`config.mk`:
```
export PLATFORM = asap7
export DESIGN_NAME = instruction_fetch
export DESIGN_NICKNAME = d
export VERILOG_FILES = /design/src/rtl/instruction_fetch.sv
export SDC_FILE = /design/constraint.sdc
export NUM_CORES = 1
export LEC_CHECK = 0
export BUFFER_PORTS_ARGS = -buffer_cell BUFx4_ASAP7_75t_R
export CAP_MARGIN = 20
export CORE_MARGIN = 2
export CORE_UTILIZATION = 33
export CORNER = BC
export DETAILED_ROUTE_END_ITERATION = 16
export GPL_TIMING_DRIVEN = 0
export PLACE_DENSITY = 0.62
export SETUP_SLACK_MARGIN = 20.0
export SLEW_MARGIN = 15
export SYNTH_ARGS = -nofsm -noshare
export SYNTH_HDL_FRONTEND = slang
export SYNTH_SLANG_ARGS = --single-unit
export TNS_END_PERCENT = 5
```
`constraint.sdc`:
```
# times in ps, capacitances in fF
create_clock -name clock -period 180 [get_ports clock]
set_clock_uncertainty 20 [all_clocks]
set_input_delay 18 -clock clock [delete_from_list [all_inputs] [get_ports clock]]
set_output_delay 18 -clock clock [all_outputs]
set_load 1 [all_outputs]
```
`src/rtl/instruction_fetch.sv`:
```
// Fetches opcode plus 0-2 operand bytes from a registered ROM and hands the bundle to the decoder.
// Optional halt opcode (0xF4) support is compiled in when IFETCH_HALT_EN is defined.
module instruction_fetch #(
  parameter int ADDR_W = 6
) (
  input  logic              clock,
  input  logic              reset,
  input  logic [ADDR_W-1:0] pc,
  output logic              mem_rd,
  output logic [ADDR_W-1:0] mem_addr,
  input  logic [7:0]        mem_data,
  output logic              instr_valid,
  input  logic              instr_ready,
  output logic [7:0]        instr_opcode,
  output logic [7:0]        instr_opnd_a,
  output logic [7:0]        instr_opnd_b,
  output logic [1:0]        instr_nops,
  output logic              pc_load,
  output logic [7:0]        opcode,
  input  logic              flush,
  output logic              halted
);

`ifdef IFETCH_HALT_EN
  typedef enum logic [2:0] {
    ISSUE_OP, WAIT_OP, WAIT_A, WAIT_B, DELIVER, ADVANCE, HALTED
  } state_t;
`else
  typedef enum logic [2:0] {
    ISSUE_OP, WAIT_OP, WAIT_A, WAIT_B, DELIVER, ADVANCE
  } state_t;
`endif

  state_t      state_q, state_d;
  logic [7:0]  opcode_q, opcode_d;
  logic [7:0]  opnd_a_q, opnd_a_d;
  logic [7:0]  opnd_b_q, opnd_b_d;
  logic [1:0]  nops_q, nops_d;
  logic        rd_c;
  logic [ADDR_W-1:0] addr_c;
  logic        valid_c;
  logic        load_c;
  logic        halted_c;
  logic [1:0]  dec_nops;

  function automatic logic [1:0] decode_nops(input logic [7:0] op);
`ifdef IFETCH_HALT_EN
    if (op == 8'hF4) return 2'd0;
`endif
    if (!op[7])     return 2'd1;
    else if (!op[6]) return op[1] ? 2'd0 : 2'd1;
    else            return 2'd2;
  endfunction

  assign dec_nops = decode_nops(mem_data);

  always_ff @(posedge clock or negedge reset) begin
    if (!reset) begin
      state_q  <= ISSUE_OP;
      opcode_q <= '0;
      opnd_a_q <= '0;
      opnd_b_q <= '0;
      nops_q   <= '0;
    end else begin
      state_q  <= state_d;
      opcode_q <= opcode_d;
      opnd_a_q <= opnd_a_d;
      opnd_b_q <= opnd_b_d;
      nops_q   <= nops_d;
    end
  end

  always_comb begin
    state_d  = state_q;
    opcode_d = opcode_q;
    opnd_a_d = opnd_a_q;
    opnd_b_d = opnd_b_q;
    nops_d   = nops_q;
    rd_c     = 1'b0;
    addr_c   = '0;
    valid_c  = 1'b0;
    load_c   = 1'b0;
    halted_c = 1'b0;
    case (state_q)
      ISSUE_OP: begin
        rd_c    = 1'b1;
        addr_c  = pc;
        state_d = WAIT_OP;
      end
      WAIT_OP: begin
        opcode_d = mem_data;
        nops_d   = dec_nops;
        opnd_a_d = '0;
        opnd_b_d = '0;
        if (dec_nops != 2'd0) begin
          rd_c    = 1'b1;
          addr_c  = pc + ADDR_W'(1);
          state_d = WAIT_A;
        end else begin
          state_d = DELIVER;
        end
      end
      WAIT_A: begin
        opnd_a_d = mem_data;
        if (nops_q == 2'd2) begin
          rd_c    = 1'b1;
          addr_c  = pc + ADDR_W'(2);
          state_d = WAIT_B;
        end else begin
          state_d = DELIVER;
        end
      end
      WAIT_B: begin
        opnd_b_d = mem_data;
        state_d  = DELIVER;
      end
      DELIVER: begin
        valid_c = 1'b1;
        if (instr_ready) begin
`ifdef IFETCH_HALT_EN
          state_d = (opcode_q == 8'hF4) ? HALTED : ADVANCE;
`else
          state_d = ADVANCE;
`endif
        end
      end
      ADVANCE: begin
        load_c  = 1'b1;
        state_d = ISSUE_OP;
      end
`ifdef IFETCH_HALT_EN
      HALTED: halted_c = 1'b1;
`endif
      default: state_d = ISSUE_OP;
    endcase
    // A flushed operand read would be discarded, so suppress it; an ADVANCE pulse still completes.
    if (flush) begin
      state_d = ISSUE_OP;
      valid_c = 1'b0;
      if (state_q != ISSUE_OP) rd_c = 1'b0;
    end
  end

  assign mem_rd       = reset & rd_c;
  assign mem_addr     = reset ? addr_c : '0;
  assign instr_valid  = valid_c;
  assign instr_opcode = opcode_q;
  assign instr_opnd_a = opnd_a_q;
  assign instr_opnd_b = opnd_b_q;
  assign instr_nops   = nops_q;
  assign pc_load      = load_c;
  assign opcode       = load_c ? opcode_q : 8'h00;
  assign halted       = halted_c;

endmodule

```
**After elaboration in Yosys (flattened, before gate mapping)**

Index checks and enable logic that the tools add are counted.
W data, S select, Z words.

- Flip-flop bits (word level): 29
- Bits of input ports: 18
- Output and inout port bits: 44
- Word-level logic and storage cells: 43

- $add $sub $neg: 2
- Equal/unequal tests: 7
- Muxes and demuxes: 23
- Bitwise operators: 1
- Reduce and logical (&&, ||, !) cells: 5

Operator list:

| operator | count |
|---|---|
| $pmux W8 S2 | 2 |
| $mux W6 | 3 |
| $pmux W6 S3 | 1 |
| $pmux W3 S5 | 1 |
| $mux W3 | 4 |
| $mux W1 | 8 |
| $mux W8 | 1 |
| $add A6 B1 Y6 const B | 1 |
| $add A6 B2 Y6 const B | 1 |
| $eq A3 B2 Y1 const B | 2 |
| $eq A3 B3 Y1 const B | 2 |
| $reduce_bool A2 Y1 | 3 |
| $mux W2 | 2 |
| $eq A3 B1 Y1 const B | 1 |
| $logic_not A3 Y1 | 1 |
| $ne A3 B3 Y1 const B | 1 |
| $pmux W1 S3 | 1 |
| $reduce_bool A3 Y1 | 1 |
| $eq A2 B2 Y1 const B | 1 |
| $and A1 B1 Y1 | 1 |

**Logic depth before layout (Yosys ltp)**

Gate-level depths: netlist of run 1.

- Depth after elaboration: 9
- Mapped depth: 6
- Gate-level depth less buffers: 5

**Least setup slack after synthesis of run 1**

Ideal clock, no wire load.

- Path type: flip-flop to output port
- Start: register state_q[0]
- End: output port mem_addr[5]
- Arrival: 164.5 ps
- Required time: 142.0 ps
- Setup slack: -22.5 ps
- Stages on the path, launching flop included: 6
- Path buffers: 0
- Cells stage by stage: DFFASRHQNx1 INVx2 AND3x1 AND3x2 AO221x1 AND3x2

- Longest elaborated chain between the ends: 3
- Elaborated cells between the ends (all ways): 5
- Those cells by class: eq/ne (2); mux (2); reduce/logical (1)

Ends and longest elaborated chain:

| element | line | source |
|---|---|---|
| from (decl) | 34 | `state_t state_q, state_d;` |
| from (signal assigned) | 65 | `state_q <= state_d;` |
| $eq A3 B2 Y1 (tied with other cells) | 84 | `case (state_q)` |
| $pmux W6 S3 * | 84 |  |
| $mux W6 * | 145 | `assign mem_addr = reset ? addr_c : '0;` |
| to (decl) | 10 | `output logic [ADDR_W-1:0] mem_addr,` |

Mark *: on every way between the ends. The rest lies on a longest branch, timed or not.

**Worst setup path after layout of run 1**

- Start: register state_q[1]
- End: output port mem_addr[5]

The elaborated chain is that of the path after synthesis.

==> metrics.md, run 1 <==
| Metric | Value |
|---|---|
| Clock Pin Slew Worst Setup and Hold Paths | `about 21 ps` |
| Worst Tran Pin Value | `around 95 ps` |
| Pin count of the biggest net entering global routing | `30` |
| CP delay by family, top | `simple AND/OR/NAND/NOR gates` |
| Ys Warns | `1` |
| Worst vdd ir | `between 0.005 and 0.006 V` |
| Rows | `30` |
| Routed via count | `about 2100` |
| Syn Inst Count | `around 180` |
| Count of pins over their slew limit | `0` |
| RSZ-0062 raised after global routing | `yes` |
| Worst-path fanout max | `8` |
| Setup Crit Path Kind | `reg2out` |
| MaxCap Viol Count | `0` |
| Pwr per Cell Area | `23400 mW/mm²` |
| GR Overflow Total | `0` |
| Worst path most repeated cell | `BUFx6f` |
| Worst EP arrival | `just over 200 ps` |
| Cell area after layout | `between 30 and 40 µm²` |
| Final hold vios | `0` |
| Simple-Gate Fraction of Synth Area | `between 20% and 30%` |
| Worst Hold Class | `in2reg` |
| Clk root buf | `BUFx2` |
| Critical path buffers and inverters | `3` |
| Failing checks | `negative setup slack` |
| Die H | `around 12 µm` |
| Synth async-reset ratio | `100%` |
| Slew headroom | `between 70% and 80%` |
| Post-layout util | `54.2%` |
| Post-synthesis compound-gate area fraction | `~21%` |
| Status | `complete, but fails checks` |
| Vias per cell | `5.65` |
| CP startpoint kind | `register` |
| Avg Synthesized Cell Area | `roughly 0.13 µm²` |
| Setup crit end kind | `output port` |
| Crit path largest cell delay | `about 44 ps` |
| First-pass GRT wire length | `~960 µm` |
| Pre-CTS worst setup slack | `-46.0 ps` |
| Die W | `around 12 µm` |
| Final Cycle Share | `135%` |
| Wirelength per Cell | `between 1.5 and 2 µm` |
| Clock Latency Late Sink | `between 30 and 40 ps` |
| Final Power | `0.861 mW` |
| Max Clk Rate | `a little over 4000 MHz` |
| Post-synth cell types | `28` |
| Synth area leaders | `DFFASRHQNx1 (47%), AO21x1 (8.2%), INVx1 (6.7%)` |
| Post-Layout Cell Count | `~360` |
| Worst path cell trace | `BUFx6f -> INVx4 -> AND5x2 -> AO21x2 -> AO221x1 -> AND3x2 -> BUFx6f` |
| Seq/Total Area, Yosys | `around 47%` |
| Synthesized area | `23.4 µm²` |
| Adder-cell share of the synthesized area | `0%` |
| Sink Count | `29` |
| Post-route worst setup slack | `-63.3 ps` |
| Share of layout cells above drive strength 1 | `~48%` |
| Dpl cells | `between 300 and 400` |
| GRT Overall Usage | `approximately 5%` |
| Yosys top cell area share | `46.9%` |
| # DRC | `0` |
| Hold Slack | `around 0.95 ps` |
| Cts bufs inserted | `5` |
| Starting Density | `34.6%` |
| CTS H-tree depth | `2` |
| ANT cells | `0` |
| Largest family of logic cells by synthesized area | `compound AO/OA/AOI/OAI gates` |
| DRT antenna net count | `0` |
| Final setup violating endpoints | `28` |
| Die ar. | `approximately 150 µm²` |
| Post-DP HPWL | `470 µm` |
| Largest area contributor in the netlist | `DFFASRHQNx1` |
| Initial DRT Pass Iterations | `2` |
| Req. time, crit path | `approximately 140 ps` |
| Top_reg_cell synth | `DFFASRHQNx1` |
| Number of DRC markers in iteration 0 | `29` |
| CTS tree | `done` |
| FF+latch count, synth | `29` |
| Layout net count | `320` |
| Total wire length | `622 µm` |
| Synth-to-layout area growth | `56.9%` |
| CP max-delay cell | `DFFASRHQNx1` |
| Final Critical Period | `between 200 and 250 ps` |
| Synthesized-area fraction occupied by xor and xnor cells | `less than 1%` |
| GP Congestion | `roughly 0.55` |
| Number of top-level pins | `just over 60` |
| Core area | `67.8 µm²` |
| P_leak | `slightly above 20 nW` |
| Fin Setup TNS | `-1101 ps` |
| Placed cell area | `32.6 µm²` |
| Clock tree buffer depth | `2` |
| Vias in the first global route | `approximately 1900` |
| I/O Buffers | `60` |
==> registers in the layout, summed over array words and instances, names as in the netlist <==
signal        flops
instr_nops        2
instr_opnd_b      8
state_q           3
instr_opnd_a      8
instr_opcode      8
==> power breakdown <==
part | internal (mW) | leakage [nW] | switching [mW]
Clock | 0.119 | 0.718 | 0.0848
Sequential | 0.252 | 3.12 | 0.0296
Combinational | 0.216 | 16.8 | 0.159
==> layer usage <==
layer  wire length, µm  track usage, %  vias to the layer above
M7                   0               0                        -
M6                   0               0                        0
M5                  48            2.31                        0
M4                  62            1.91                       45
M3                 286            9.60                      136
M2                 225            10.1                     1072
M1                   -               -                      798
==> Yosys cell counts (all sizes together), types with 4 or more instances <==
cell / number
INV: 38
DFFASRHQN: 29
AO21: 23
AND3: 17
AND2: 14
NOR2: 9
AO22: 8
BUF: 7
OA21: 7
OA211: 6
OR3: 6
NAND2: 4
==> final timing paths <==
path,depth (start not counted),slack [ps],from,endpoint
setup / recovery,7,-63,state_q[1]$_DFFE_PN0P_,mem_addr[5]
hold / removal,4,1,mem_data[3],instr_opcode[3]$_DFFE_PN0P_
setup reg to reg,5,-13,state_q[2]$_DFFE_PN0P_,instr_nops[1]$_DFFE_PN0P_
hold reg to reg,1,26,instr_nops[0]$_DFFE_PN0P_,instr_nops[0]$_DFFE_PN0P_
max in group asynchronous,3,109,reset,instr_opnd_b[6]$_DFFE_PN0P_
min in group asynchronous,3,5,reset,instr_opcode[2]$_DFFE_PN0P_
==> cell type report <==
class                   instances  area (µm²)
multi-input cells             101        10.5
well taps                      60        1.75
clock buffers                   8       0.904
plain buffers                   7       0.846
tie cells                      30        1.31
flip-flops and latches         29        11.0
repair buffers                 90        8.75
fillers                       406        31.0
inverters                      38        1.76
==> worst min-delay path: cells and delay by family <==
kind,cells,cell delay (ps)
compound gates,1,12
simple gates,1,14
buf+inv,2,28
==> placed cells by master (no fill, tap or decap), types with 2 or more instances in the layout <==
| master | n |
|---|---|
| BUFx12 | 2 |
| AND3x2 | 2 |
| BUFx2 | 30 |
| BUFx6f | 10 |
| AND2x2 | 13 |
| NAND2x1 | 2 |
| AO21x1 | 21 |
| AND3x4 | 2 |
| BUFx4 | 54 |
| BUFx4f | 3 |
| NAND2x2 | 2 |
| OA21x2 | 7 |
| NOR2x1 | 8 |
| AND3x1 | 13 |
| INVx1 | 36 |
| TIEHIx1 | 29 |
| AO21x2 | 2 |
| DFFASRHQNx1 | 29 |
| OR3x1 | 6 |
| OA211x2 | 6 |
| AO22x1 | 8 |
| BUFx3 | 6 |
==> kinds of logic after synthesis <==
kind of cell	Yosys count
simple gates	52
compound gates	48
buf+inv	45
flops	29
other cells	2
xor+xnor	1
==> repair_timing <==
item,CTS,global route
setup buffers,5,3
setup endpoints to repair,46,46
resized for setup,24,5
endpoints found under the hold margin,58,2
pin swaps,8,0
hold buffers,20,2
Note: power is estimated with default switching activity, not from simulation.
==> inputs of run 2 (changes only) <==
--- a/config.mk
+++ b/config.mk
@@ -14,6 +14,7 @@
 export GPL_TIMING_DRIVEN = 0
 export PLACE_DENSITY = 0.62
 export SETUP_SLACK_MARGIN = 20.0
+export SKIP_CTS_REPAIR_TIMING = 1
 export SLEW_MARGIN = 15
 export SYNTH_ARGS = -nofsm -noshare
 export SYNTH_HDL_FRONTEND = slang
==> run 2 against run 1 <==
Clock-buffer cell count unchanged. Wire length decreased by 0.16%. Cell area decreased by 0.87%. Via count increased by 0.34%. First-iteration DRC count increased by 3.4%. Clock power about the same. Register-to-register slack got worse by 17 ps. Critical path depth unchanged. Flip-flop and latch count unchanged. Sequential power about the same. Utilization decreased by 0.47 points. Die area unchanged. The flow still finishes with violations (negative setup slack). Critical endpoint is now mem_addr[1].
==> metrics.md, run 2 (synthesis results as in run 1) <==
| Metric | Value |
|---|---|
| Status | `complete, but fails checks` |
| Failing checks | `negative setup slack` |
| CP max-delay cell | `DFFASRHQNx1` |
| Hold Slack | `about 1.0 ps` |
| Vias per cell | `5.65` |
| Synth-to-layout area growth | `55.6%` |
| Hold Path End | `instr_opcode[3]$_DFFE_PN0P_` |
| Setup Crit Path Kind | `reg2out` |
| Placed cell area | `roughly 33 µm²` |
| Final hold vios | `0` |
| Worst Hold Class | `in2reg` |
| Clk root buf | `BUFx2` |
| Final setup violating endpoints | `36` |
| Rows | `30` |
| # DRC | `0` |
| Worst EP arrival | `just over 200 ps` |
| Most common cell after layout, fill and taps aside | `BUFx4` |
| Starting Density | `between 30% and 40%` |
| Cell depth of the worst flop-to-flop path | `5` |
| Core area | `67.8 µm²` |
| R2R Path End | `instr_nops[1]$_DFFE_PN0P_` |
| Req. time, crit path | `142 ps` |
| Pin count of the biggest net entering global routing | `36` |
| Hold path cells | `4` |
| GR Overflow Total | `0` |
| Post-DP HPWL | `470 µm` |
| Worst path most repeated cell | `AND3x4` |
| Number of DRC markers in iteration 0 | `30` |
| ANT cells | `0` |
| Worst-path fanout max | `6` |
| Vias in the first global route | `between 1500 and 2000` |
| Initial DRT Pass Iterations | `4` |
| Number of top-level pins | `just over 60` |
| Total wire length | `a little over 600 µm` |
| Setup crit end kind | `output port` |
| DRT antenna net count | `0` |
| Die ar. | `154 µm²` |
| Wl on M2 | `roughly 230 µm` |
| Clock Latency Late Sink | `between 30 and 40 ps` |
| RR Startpoint | `state_q[2]$_DFFE_PN0P_` |
| Final Cycle Share | `135%` |
| CTS H-tree depth | `2` |
| Wirelength per Cell | `between 1.5 and 2 µm` |
| Pwr per Cell Area | `roughly 23000 mW/mm²` |
| I/O Buffers | `60` |
| DR WL M4 | `a little over 60 µm` |
| Worst Tran Pin Value | `between 90 and 100 ps` |
| CTS tree | `done` |
| Worst vdd ir | `approximately 0.0050 V` |
| Routed via count | `approximately 2100` |
| Count of pins over their slew limit | `0` |
| Layout net count | `~320` |
| Clock Pin Slew Worst Setup and Hold Paths | `~21 ps` |
| GP Congestion | `around 0.55` |
| Cts bufs inserted | `5` |
| CP startpoint kind | `register` |
| Cell area after layout | `~36 µm²` |
| Post-route worst setup slack | `-63.5 ps` |
| Sink Count | `29` |
| Fin Setup TNS | `-1273 ps` |
| Crit path largest cell delay | `about 41 ps` |
| P_leak | `between 20 and 25 nW` |
| Clock tree buffer depth | `2` |
| Worst hold start | `mem_data[3]` |
| MaxCap Viol Count | `0` |
| M3 wire len | `between 200 and 300 µm` |
| GRT Overall Usage | `under 10%` |
| First-pass GRT wire length | `around 880 µm` |
| Slew headroom | `69.9%` |
| Worst path cell trace | `BUFx3 -> INVx3 -> AND3x4 -> AND3x4 -> OR3x1 -> OA211x2 -> BUFx4f` |
| Reg2reg setup slack | `-30 ps` |
| Die W | `about 12 µm` |
| Final Critical Period | `approximately 240 ps` |
| Die H | `12.4 µm` |
| Max Clk Rate | `between 4000 and 5000 MHz` |
| RSZ-0062 raised after global routing | `yes` |
| Commonest non-fill, non-tap cells in the layout | `BUFx4 (54), INVx1 (36), BUFx2 (30)` |
| Share of layout cells above drive strength 1 | `47.7%` |
[run 2: cell count changes in the layout (fill, tap and decap cells not counted)]
cell	change
BUFx4f	+1
NAND2x2	-1
BUFx6f	-6
BUFx3	+6
NAND2x1	+1
INVx3	+1
INVx5	-1
[run 2: through the flow]
stage	std cells	util [%]	power [mW]	worst slack, ps
finish	364	53.8	0.852	-63.5
global route	364	53.8	0.883	-68.7
CTS	333	49.5	0.825	-88.0
detailed placement	325	48.2	0.626	-46.0
global placement	325	48.2	0.624	-45.2
floorplan	205	-	0.474	-17.6
[run 2: worst max path at each step]
stage                      startpoint          end  cells past startpoint
4_1_cts        state_q[0]$_DFFE_PN0P_  mem_addr[1]                      6
5_1_grt        state_q[1]$_DFFE_PN0P_  mem_addr[5]                      7
3_5_place_dp   state_q[0]$_DFFE_PN0P_  mem_addr[1]                      6
6_report       state_q[0]$_DFFE_PN0P_  mem_addr[1]                      7
2_1_floorplan  state_q[0]$_DFFE_PN0P_  mem_addr[5]                      5
3_3_place_gp   state_q[0]$_DFFE_PN0P_  mem_addr[1]                      6
[run 2: routing by layer]
metal  vias up  global-route usage [%]  share of wire (%)
M1         800                       -                  -
M2        1078                    9.44                 37
M3         135                    8.45                 45
M4          45                    1.91                9.8
M5           0                    2.68                7.9
M6           0                       0                  0
M7           -                       0                  0
[run 2: where the power goes]
| group | switching, mW | internal, mW | total [mW] |
|---|---|---|---|
| Clock | 0.0849 | 0.119 | 0.204 |
| Combinational | 0.157 | 0.210 | 0.367 |
| Sequential | 0.0292 | 0.252 | 0.282 |
[run 2: area by class of cell]
| class | instances | area [µm²] |
|---|---|---|
| plain buffers | 7 | 0.700 |
| clock buffers | 8 | 0.904 |
| fillers | 394 | 31.3 |
| inverters | 38 | 1.74 |
| multi-input cells | 101 | 10.4 |
| flip-flops and latches | 29 | 11.0 |
| well taps | 60 | 1.75 |
| tie cells | 30 | 1.31 |
| repair buffers | 91 | 8.66 |
[run 2: worst max-delay path, delay by kind of cell, from the launching register on]
kind | cells | cell delay, ps
compound gates | 1 | 26
simple gates | 3 | 60
flops | 1 | 41
buf+inv | 3 | 40
==> inputs of run 3 (changes only) <==
--- a/config.mk
+++ b/config.mk
@@ -12,6 +12,7 @@
 export CORNER = BC
 export DETAILED_ROUTE_END_ITERATION = 16
 export GPL_TIMING_DRIVEN = 0
+export MAX_ROUTING_LAYER = M5
 export PLACE_DENSITY = 0.62
 export SETUP_SLACK_MARGIN = 20.0
 export SKIP_CTS_REPAIR_TIMING = 1
==> run 3 against run 2 <==
Combinational power about the same. Total power about the same. Highest routed layer unchanged. Cell area unchanged. Critical path depth unchanged. The flow still finishes with violations (negative setup slack). Fmax up 0.27%. Die area unchanged.
==> metrics.md, run 3 (synthesis results as in run 1) <==
| Metric | Value |
|---|---|
| Worst EP arrival | `between 200 and 250 ps` |
| CP startpoint kind | `register` |
| Multi-input logic area | `10.4 µm²` |
| Final Power | `0.852 mW` |
| CTS tree | `done` |
| # DRC | `0` |
| Worst Tran Pin Value | `roughly 91 ps` |
| Hold Slack | `roughly 1.1 ps` |
| Fillcell total | `394` |
| Setup Crit Path Kind | `reg2out` |
| Req. time, crit path | `around 140 ps` |
| Post-layout util | `between 50% and 60%` |
| Rows | `30` |
| Worst-path fanout max | `6` |
| Clk root buf | `BUFx2` |
| Share of layout cells above drive strength 1 | `47.7%` |
| Status | `complete, but fails checks` |
| GRT Overall Usage | `~5.9%` |
| Wirelength per Cell | `1.71 µm` |
| Number of top-level pins | `62` |
| RSZ-0062 raised after global routing | `yes` |
| Worst vdd ir | `between 0.004 and 0.005 V` |
| Cts bufs inserted | `5` |
| Synth-to-layout area growth | `55.6%` |
| ANT cells | `0` |
| Core area | `between 60 and 70 µm²` |
| Final Critical Period | `around 240 ps` |
| Post-route worst setup slack | `-62.8 ps` |
| Most common cell after layout, fill and taps aside | `BUFx4` |
| Die ar. | `154 µm²` |
| CP max-delay cell | `DFFASRHQNx1` |
| Worst path most repeated cell | `AND3x4` |
| Final setup violating endpoints | `36` |
| Hold path cells | `4` |
| Setup crit end kind | `output port` |
| Pwr per Cell Area | `about 23000 mW/mm²` |
| Clock tree buffer depth | `2` |
| Clock Latency Late Sink | `36 ps` |
| Count of pins over their slew limit | `0` |
| Crit path largest cell delay | `approximately 41 ps` |
| Worst Hold Class | `in2reg` |
| DRT antenna net count | `0` |
| GR Overflow Total | `0` |
| Starting Density | `between 30% and 40%` |
| Pre-CTS worst setup slack | `-46.0 ps` |
| Final Cycle Share | `135%` |
| CP delay by family, top | `simple AND/OR/NAND/NOR gates` |
| MaxCap Viol Count | `0` |
| Cell depth of the worst flop-to-flop path | `5` |
| Fin Setup TNS | `-1263 ps` |
| Die H | `12.4 µm` |
| Reg area | `roughly 11 µm²` |
| CP Depth | `7` |
| Slew headroom | `between 70 and 80%` |
| Final hold vios | `0` |
| Post-DP HPWL | `around 470 µm` |
| Clock Pin Slew Worst Setup and Hold Paths | `between 20 and 25 ps` |
| Initial DRT Pass Iterations | `4` |
| Pin count of the biggest net entering global routing | `36` |
| Commonest non-fill, non-tap cells in the layout | `BUFx4 (54), INVx1 (36), BUFx2 (30)` |
| Vias per cell | `around 5.6` |
| GP Congestion | `0.595` |
| CTS H-tree depth | `2` |
| Max Clk Rate | `roughly 4100 MHz` |
| Critical path buffers and inverters | `3` |
| First-pass GRT wire length | `879 µm` |
| Worst path cell trace | `BUFx3 -> INVx3 -> AND3x4 -> AND3x4 -> OR3x1 -> OA211x2 -> BUFx4f` |
| Failing checks | `negative setup slack` |
| Vias in the first global route | `about 1700` |
| Number of DRC markers in iteration 0 | `30` |
| Layout net count | `between 300 and 400` |
| Sink Count | `29` |
| Routed via count | `2050` |
| Die W | `around 12 µm` |
| I/O Buffers | `60` |
| Total wire length | `around 620 µm` |
| P_leak | `between 20 and 25 nW` |
## run 3: cell counts in the layout (fill, tap and decap cells not counted)
Identical to the previous run, type by type.
## run 3: routing by layer
layer / wire, µm / part of all wire [%] / vias up / track usage [%]
M1: - / - / 800 / -
M3: 276 / 44 / 134 / 8.19
M4: 63 / 10 / 45 / 1.94
M6: 0 / 0 / 0 / -
M7: 0 / 0 / - / -
M5: 57 / 9.1 / 0 / 3.11
M2: 225 / 36 / 1071 / 9.37
## run 3: final cells by class
| class | count | area share, % |
|---|---|---|
| Inverter | 38 | 4.76 |
| Buffer | 7 | 1.92 |
| Timing Repair Buffer | 91 | 23.8 |
| Sequential cell | 29 | 30.2 |
| Tie cell | 30 | 3.60 |
| Multi-Input combinational cell | 101 | 28.5 |
| Tap cell | 60 | 4.80 |
| Clock buffer | 8 | 2.48 |
## run 3: through the flow
stage / std cells / area (µm²)
floorplan: 205 / 24.8
global placement: 325 / 32.6
detailed placement: 325 / 32.6
CTS: 333 / 33.5
global route: 364 / 36.5
finish: 364 / 36.5
## run 3: power breakdown
| part | total (mW) | internal (mW) | switching (mW) | leakage (nW) |
|---|---|---|---|---|
| Clock | 0.204 | 0.119 | 0.0854 | 0.718 |
| Sequential | 0.281 | 0.252 | 0.0291 | 3.12 |
| Combinational | 0.367 | 0.210 | 0.157 | 16.3 |
## run 3: path summary, 6_finish.rpt
| path | startpoint | to | slack, ps |
|---|---|---|---|
| setup reg to reg | state_q[2]$_DFFE_PN0P_ | instr_nops[1]$_DFFE_PN0P_ | -29 |
| setup / recovery | state_q[0]$_DFFE_PN0P_ | mem_addr[1] | -63 |
| hold reg to reg | instr_nops[0]$_DFFE_PN0P_ | instr_nops[0]$_DFFE_PN0P_ | 25 |
| max in group asynchronous | reset | instr_nops[0]$_DFFE_PN0P_ | 112 |
| min in group asynchronous | reset | instr_opnd_a[2]$_DFFE_PN0P_ | 6 |
| hold / removal | mem_data[3] | instr_opcode[3]$_DFFE_PN0P_ | 1 |
## run 3: worst reg2reg max path: stages (launching register included)
cell and delay (ps):
DFFASRHQNx1 57, BUFx3 28, AND2x2 29, NAND2x1 16, BUFx2 27, AO21x1 19
